<file path="src/rtl/result_writeback.sv">
// Avalon-MM write initiator: snapshots the result vector on start and writes it back two results per 64-bit word.
// Latency: start sampled at edge 0, writes in cycles 1..NUM_RESULTS/2, done from cycle NUM_RESULTS/2+1 (+1 per stall cycle).
// Backpressure: mm_waitrequest freezes address/data/byteenable; the next word loads only on an accepted transfer.
module result_writeback #(
  parameter logic [31:0] BASE_ADDR    = 32'd9,
  parameter int          NUM_RESULTS  = 8,
  parameter int          RESULT_WIDTH = 24
) (
  input  logic                                  clk,
  input  logic                                  rst_n,
  input  logic                                  start,
  input  logic [NUM_RESULTS*RESULT_WIDTH-1:0]   c_in,
  output logic [31:0]                           mm_address,
  output logic                                  mm_write,
  output logic [63:0]                           mm_writedata,
  output logic [7:0]                            mm_byteenable,
  input  logic                                  mm_waitrequest,
  output logic                                  busy,
  output logic                                  done,
  output logic [$clog2(NUM_RESULTS/2):0]        words_written
);

  localparam int NW = NUM_RESULTS / 2;
  localparam int RW = RESULT_WIDTH;
  localparam int CW = $clog2(NW) + 1;
  localparam int IW = (NW > 1) ? $clog2(NW) : 1;

  typedef enum logic [1:0] {
    S_IDLE  = 2'd0,
    S_WRITE = 2'd1,
    S_DONE  = 2'd2
  } state_t;

  state_t                        r_state;
  state_t                        w_next;

  logic [NUM_RESULTS*RW-1:0]     r_c;
  logic [IW-1:0]                 r_idx;
  logic [CW-1:0]                 r_cnt;
  logic [31:0]                   r_addr;
  logic                          r_write;
  logic [63:0]                   r_data;
  logic [7:0]                    r_be;
  logic                          r_busy;
  logic                          r_done;

  logic                          w_accept;
  logic                          w_launch;
  logic                          w_last;
  logic [IW-1:0]                 w_nidx;
  logic [63:0]                   w_start_word;
  logic [63:0]                   w_words [NW];

  assign w_accept = r_write & ~mm_waitrequest;
  assign w_launch = (r_state != S_WRITE) & start;
  assign w_last   = (r_idx == IW'(NW - 1));
  // Index of the following word; held at 0 on the last word so the lookup never leaves the table.
  assign w_nidx   = w_last ? '0 : (r_idx + IW'(1));

  // Word 0 comes straight from c_in because the shadow copy is loaded on the same edge.
  always_comb begin
    w_start_word            = '0;
    w_start_word[RW-1:0]    = c_in[RW-1:0];
    w_start_word[32 +: RW]  = c_in[RW +: RW];
  end

  // Zero-extended word table built from the snapshot, two results per word.
  always_comb begin
    for (int k = 0; k < NW; k++) begin
      w_words[k]            = '0;
      w_words[k][RW-1:0]    = r_c[(2*k)*RW +: RW];
      w_words[k][32 +: RW]  = r_c[(2*k+1)*RW +: RW];
    end
  end

  // State register.
  always_ff @(posedge clk or negedge rst_n) begin
    if (!rst_n) begin
      r_state <= S_IDLE;
    end else begin
      r_state <= w_next;
    end
  end

  // Next-state: start only honoured outside WRITE; WRITE ends on acceptance of the last word.
  always_comb begin
    w_next = r_state;
    case (r_state)
      S_IDLE:  if (start) w_next = S_WRITE;
      S_WRITE: if (w_accept && w_last) w_next = S_DONE;
      S_DONE:  if (start) w_next = S_WRITE;
      default: w_next = S_IDLE;
    endcase
  end

  // Datapath and registered bus outputs: launch, advance on accept, finish after the last word.
  always_ff @(posedge clk or negedge rst_n) begin
    if (!rst_n) begin
      r_c     <= '0;
      r_idx   <= '0;
      r_cnt   <= '0;
      r_addr  <= BASE_ADDR;
      r_write <= 1'b0;
      r_data  <= '0;
      r_be    <= 8'h00;
      r_busy  <= 1'b0;
      r_done  <= 1'b0;
    end else if (w_launch) begin
      r_c     <= c_in;
      r_idx   <= '0;
      r_cnt   <= '0;
      r_addr  <= BASE_ADDR;
      r_write <= 1'b1;
      r_data  <= w_start_word;
      r_be    <= 8'hFF;
      r_busy  <= 1'b1;
      r_done  <= 1'b0;
    end else if ((r_state == S_WRITE) && w_accept) begin
      r_cnt <= r_cnt + CW'(1);
      if (w_last) begin
        r_write <= 1'b0;
        r_be    <= 8'h00;
        r_busy  <= 1'b0;
        r_done  <= 1'b1;
      end else begin
        r_idx   <= w_nidx;
        r_addr  <= r_addr + 32'd1;
        r_data  <= w_words[w_nidx];
      end
    end
  end

  assign mm_address    = r_addr;
  assign mm_write      = r_write;
  assign mm_writedata  = r_data;
  assign mm_byteenable = r_be;
  assign busy          = r_busy;
  assign done          = r_done;
  assign words_written = r_cnt;

endmodule

</file>
<file path="config.mk">
export PLATFORM = ihp-sg13g2
export DESIGN_NAME = result_writeback
export DESIGN_NICKNAME = d
export VERILOG_FILES = /design/src/rtl/result_writeback.sv
export SDC_FILE = /design/constraint.sdc
export NUM_CORES = 1
export LEC_CHECK = 0
export ABC_AREA = 1
export BUFFER_PORTS_ARGS = -buffer_cell sg13g2_buf_4
export CAP_MARGIN = 20
export CORE_ASPECT_RATIO = 2
export CORE_MARGIN = 25
export CORE_UTILIZATION = 40
export CTS_CLUSTER_SIZE = 4
export DETAILED_ROUTE_END_ITERATION = 8
export PLACE_DENSITY_LB_ADDON = 0.3
export SYNTH_ARGS = -nofsm -noshare
export SYNTH_HDL_FRONTEND = slang
export SYNTH_SLANG_ARGS = --single-unit
</file>
<file path="constraint.sdc">
create_clock -name clk -period 4 [get_ports clk]
set_clock_uncertainty 0.2 [all_clocks]
set_input_delay 0.8 -clock clk [delete_from_list [all_inputs] [get_ports clk]]
set_output_delay 0.8 -clock clk [all_outputs]
set_load 0.05 [all_outputs]
</file>
Word-level counts from Yosys, hierarchy flattened
Index checks and enable logic that the tools add are counted.
{"block": "word_totals", "reg_bits": 305, "elab_cells": 60}
{"block": "op_classes", "n_addsub": 3, "magnitude_cmp": 1, "n_eq_ne": 7, "muxes": 27, "bitwise_logic": 4, "reduce_logical": 9}
{"op": "64-bit 2-to-1 mux", "n": 5}
{"op": "64-bit binary-select mux with 2-bit select", "n": 1}
{"op": "32-bit 2-to-1 mux", "n": 3}
{"op": "32-bit by 1-bit adder with 32-bit output, second input constant", "n": 1}
{"op": "8-bit 2-to-1 mux", "n": 3}
{"op": "2-bit 2-to-1 mux", "n": 6}
{"op": "1-bit 2-to-1 mux", "n": 6}
{"op": "3-bit 2-to-1 mux", "n": 2}
{"op": "2-bit AND reduction", "n": 3}
{"op": "2-bit equality test, second input constant", "n": 2}
{"op": "2-bit by 1-bit inequality test with 1-bit output, second input constant", "n": 2}
{"op": "2-bit inequality test, second input constant", "n": 2}
{"op": "2-bit case mux with 2 select lines", "n": 1}
{"op": "2-bit nonzero test", "n": 2}
{"op": "3-bit by 1-bit adder with 3-bit output, second input constant", "n": 1}
{"op": "3-bit >= comparator, second input constant", "n": 1}
{"op": "2-bit NOT with 3-bit output", "n": 1}
{"op": "2-bit by 1-bit adder with 2-bit output, second input constant", "n": 1}
{"op": "1-bit bitwise AND", "n": 2}
{"op": "2-bit by 1-bit equality test with 1-bit output, second input constant", "n": 1}
{"op": "1-bit logical AND", "n": 2}
{"op": "2-bit zero test", "n": 1}
{"op": "2-bit OR reduction", "n": 1}
{"op": "1-bit NOT", "n": 1}

Logic depth before layout (Yosys ltp)
{"block": "depth", "depth_word": 9, "ltp_mapped": 16, "ltp_nobuf": 15}

Worst setup path before layout
OpenSTA, ideal clock, no wires.
{"block": "synth_timing", "kind": "input port to flip-flop", "startpoint": "in mm_waitrequest", "endpoint": "reg r_addr[9] (netlist: mm_address[9])", "setup_time_ps": 122, "arrival_time_ps": 1877, "required_time_ps": 3678, "setup_slack_ps": 1801, "cell_stages": 13, "path_cell_list": "nor3_1 inv_1 nor2_1 buf_1 nor2_1 buf_1 inv_1 nand2_1 inv_1 nand2_1 nor2b_1 o21ai_1 nor2_1"}
{"block": "synth_between", "elab_chain_cells": 5}
{"item": "start, declared", "line_no": "17", "rtl": "input logic mm_waitrequest,"}
{"item": "1-bit NOT", "line_no": "54", "rtl": "assign w_accept = r_write & ~mm_waitrequest;"}
{"item": "1-bit bitwise AND", "line_no": "54"}
{"item": "1-bit logical AND", "line_no": "118", "rtl": "end else if ((r_state == S_WRITE) && w_accept) begin"}
{"item": "2-bit nonzero test (no source line)"}
{"item": "2-bit AND reduction (no source line)"}
{"item": "end signal, assigned", "line_no": "127", "rtl": "r_addr <= r_addr + 32'd1;"}
{"item": "end, declared", "line_no": "40", "rtl": "logic [31:0] r_addr;"}
Every way passes these cells.
A chain may end at the register's enable or synchronous reset.

Worst setup path after layout
{"block": "layout_timing", "startpoint": "reg r_addr[7] (netlist: mm_address[7])", "endpoint": "reg r_addr[30] (netlist: mm_address[30])"}
{"block": "layout_between", "elab_chain_cells": 4}
{"item": "32-bit by 1-bit adder with 32-bit output", "line_no": "127"}
{"item": "32-bit 2-to-1 mux", "line_no": "120", "rtl": "if (w_last) begin"}
{"item": "32-bit 2-to-1 mux", "line_no": "118"}
{"item": "32-bit 2-to-1 mux", "line_no": "108", "rtl": "end else if (w_launch) begin"}
Every way passes these cells. The select of a mux whose other input is x is not followed.

==> qor.txt <==
CTS
----------------------------------------------------------------------------------------
Buffer levels on the longest clock path                                                3
Total setup buffers inserted after CTS                                                 0
Number of clock sinks                                                                265
Clock latency on the worst-skew pair                                             0.31 ns
Clock-pin transition on the worst setup and hold timing paths                    0.02 ns
H-tree levels                                                                          4
CTS Buf Count                                                                         84
CTS tree                                                                           built
Resized cells post-CTS                                                                 0
CTS root buffer                                                             sg13g2_buf_16
Number of buffers added to fix hold violations after cts                               0

SETUP PATH
----------------------------------------------------------------------------------------
Worst setup path class                                                           reg2reg
Largest driver fanout on the critical path                                             6
Type of element launching the critical path                                         flop
Cell class contributing the biggest share of worst-path delay               simple AND/OR/NAND/NOR gates
Cell-by-cell listing of the critical path                                   nand2_1 > inv_1 > nand2_1 > nor2_1 > nand4_1 > nor3_2 > nand4_1 > nor3_2 > nand3_1 > nor3_2 > nand3_1 > nor3_2 > nand2_2 > nor2_2 > a21oi_1
CP bufs+invs                                                                           1
Type of destination of the critical path                                            flop
CP arrival                                                                       2.58 ns
Maximum cell stage delay along the critical path                                 0.26 ns
Most prevalent standard cell on the critical path                           sg13g2_nor3_2
Crit path max-delay cell type                                               sg13g2_nand4_1
Data required, critical path                                                     3.99 ns

ROUTING
----------------------------------------------------------------------------------------
# DRC                                                                                  0
Initial DRC Count                                                                    513
Detail Route Antenna Nets                                                              0
Per-cell via count in the routed design                                            6.092
Number of vias in the routed layout                                                 9083
Final wirelength                                                                52850 µm
Number of search-and-repair iterations in the first detailed-routing pass              5
Routed wire length per instance                                                 35.45 µm

GLOBAL ROUTING
----------------------------------------------------------------------------------------
Grt total ovfl                                                                         0
Number of antenna violations at the first check in global routing                      0
Via count of the first global-routing pass                                          9819
Global-route total usage across every layer                                      0.08835
First-pass GRT wire length                                                      77390 µm
Largest net degree at the start of global routing                                     17

STA
----------------------------------------------------------------------------------------
Worst hold slack                                                              0.09808 ns
Worst slew pin tran                                                            0.6320 ns
RSZ-0062 raised after global routing                                               false
Worst slew margin                                                                 0.7480
Setup violators final                                                                  0
Hold Violations, Final                                                                 0
Final period util                                                                 0.6462
Max-fanout violation count                                                             1
Min Tclk post-route                                                             2.585 ns
F_max                                                                         0.3869 GHz
Final Slew Violations                                                                  0
Total Negative Setup Slacks                                                         0 ns

FLOORPLAN
----------------------------------------------------------------------------------------
Core region area                                                               51820 µm²
Top-level I/O count                                                                  306
# Taps                                                                                 0
Number of standard-cell rows in the floorplan                                         85
Horizontal extent of the die                                                    212.0 µm
Initial cell density of the core                                                  0.4051
Vertical die dimension                                                          374.0 µm
Total die area                                                                 79280 µm²

POWER AND IR DROP
----------------------------------------------------------------------------------------
Leakage power total                                                             1.664 µW
Areal power density over the cells                                          444.7 nW/µm²
Peak ir drop on the vdd network                                                  7787 µV

LOGIC SYNTHESIS
----------------------------------------------------------------------------------------
Sequential cell area fraction in the yosys report                                 0.6185
Netlist cell types                                                                    26
Predominant post-synthesis flop cell                                        sg13g2_dfrbpq_1
Synthesized area divided by synthesized cell count                             20.01 µm²
Synthesized area                                                               20990 µm²
Combinational family with the most area after synthesis                     multiplexers
Xor-xnor portion of the synthesized cell area                                          0
Register bit count reported by yosys                                                 265
Yosys warns                                                                            1
Mux cell area share after synthesis                                               0.1210
Post-synthesis cell count                                                           1049
Area fraction in and, or, nand and nor cells after synthesis                      0.1090
Compound-gate portion of the synthesized area                                     0.1003

FINISH
----------------------------------------------------------------------------------------
Final net count                                                                     1674
Total inserted antenna cells                                                           0
Synthesis-to-layout area growth                                                   42.84%
Share of layout cells above drive strength 1                                      0.2676

RUN STATUS
----------------------------------------------------------------------------------------
Violations in the final reports                                             fanout limit
Outcome                                                                     complete, but fails checks

PLACED DESIGN
----------------------------------------------------------------------------------------
I/O Buffers                                                                          289
Post-detail-place hpwl                                                          41530 µm
Routability congestion estimate                                                   0.5682

FLOW RUN
----------------------------------------------------------------------------------------
Total of max-cap violations                                                            0

WORST HOLD PATH
----------------------------------------------------------------------------------------
HP Class                                                                         reg2reg

layer usage:
metal,wire [µm],part of all wire,up-vias,track usage
Metal5,0,0,-,0
Metal4,838,0.016,0,0
Metal3,24000,0.45,164,0.1431
Metal2,28020,0.53,4225,0.2180
Metal1,-,-,4694,-
cell usage in the layout (no fill, tap or decap), types with 8 or more instances in the layout:
cell type	synthesis	layout
sg13g2_a21oi_1	78	78
sg13g2_nand3_1	15	15
sg13g2_dfrbpq_1	265	265
sg13g2_buf_16	0	97
sg13g2_o21ai_1	51	51
sg13g2_buf_4	1	289
sg13g2_nor3_1	11	11
sg13g2_tielo	1	16
sg13g2_nand2_1	146	146
sg13g2_nor2_1	34	34
sg13g2_mux2_1	140	140
sg13g2_inv_1	74	75
sg13g2_a22oi_1	81	81
sg13g2_buf_1	87	126
sg13g2_nor2b_1	8	8
sg13g2_nand3b_1	38	38
power by group:
group          switching, µW  total (µW)  internal, µW
Clock                   1160        4670          3500
Combinational           1670        2980          1310
Sequential               448        5690          5240
cell type report:
class | count | area [µm²]
clock buffers | 97 | 4400
clock inverters | 2 | 12.70
fillers | 2577 | 21830
inverters | 75 | 420.9
multi-input cells | 620 | 6936
flip-flops and latches | 265 | 12980
tie cells | 16 | 116.1
repair buffers | 416 | 5118
through the flow:
stage / total power (µW) / std cells / instance area, µm² / worst slack, ns / utilization
finish: 13340 / 1491 / 29990 / 1.415 / 0.5787
detailed placement: 8693 / 1392 / 25570 / 1.283 / 0.4935
global placement: 8642 / 1392 / 25570 / 1.312 / 0.4935
global route: 13850 / 1491 / 29990 / 1.182 / 0.5787
floorplan: 7526 / 1064 / 21100 / 1.801 / -
CTS: 13400 / 1491 / 29990 / 1.431 / 0.5787
state kept, by name, indices dropped and copies added (netlist names):
| register | flops |
|---|---|
| mm_address | 32 |
| r_c | 176 |
| words_written | 3 |
| r_state | 2 |
| done | 1 |
| mm_byteenable | 1 |
| r_idx | 2 |
| mm_writedata | 48 |
Yosys cell counts (3+ instances only):
master           instances  share of area
sg13g2_a21oi_1          78          0.034
sg13g2_a221oi_1          3         0.0021
sg13g2_a22oi_1          81          0.042
sg13g2_buf_1            87          0.030
sg13g2_dfrbpq_1        265           0.62
sg13g2_inv_1            74          0.019
sg13g2_mux2_1          140           0.12
sg13g2_nand2_1         146          0.050
sg13g2_nand3_1          15         0.0065
sg13g2_nand3b_1         38          0.023
sg13g2_nor2_1           34          0.012
sg13g2_nor2b_1           8         0.0035
sg13g2_nor3_1           11         0.0048
sg13g2_nor3_2            5         0.0039
sg13g2_o21ai_1          51          0.022
path summary, 6_finish.rpt:
kind / from / slack, ns / cells past startpoint / to
setup / recovery: mm_address[7] / 1.42 / 15 / mm_address[30]
setup reg to reg: mm_address[7] / 1.42 / 15 / mm_address[30]
hold / removal: r_c[17] / 0.1 / 2 / r_c[17]
max in group asynchronous: rst_n / 2.09 / 5 / r_c[114]
min in group asynchronous: rst_n / 0.68 / 2 / mm_writedata[54]
hold reg to reg: r_c[17] / 0.1 / 2 / r_c[17]
worst min-delay path: cells and delay by family, from the launching register on:
family	cells	cell delay (ns)
flip-flops	1	0.17
AO/OA/AOI/OAI	1	0.05
buffers and inverters	1	0.04
cell families (layout without fill, tap and decap cells):
| family | after synthesis | in the layout |
|---|---|---|
| AND/OR/NAND/NOR | 266 | 266 |
| multiplexers | 140 | 140 |
| buffers and inverters | 163 | 590 |
| other | 1 | 16 |
| AO/OA/AOI/OAI | 214 | 214 |
| flip-flops | 265 | 265 |
(Power assumes the default switching activity.)
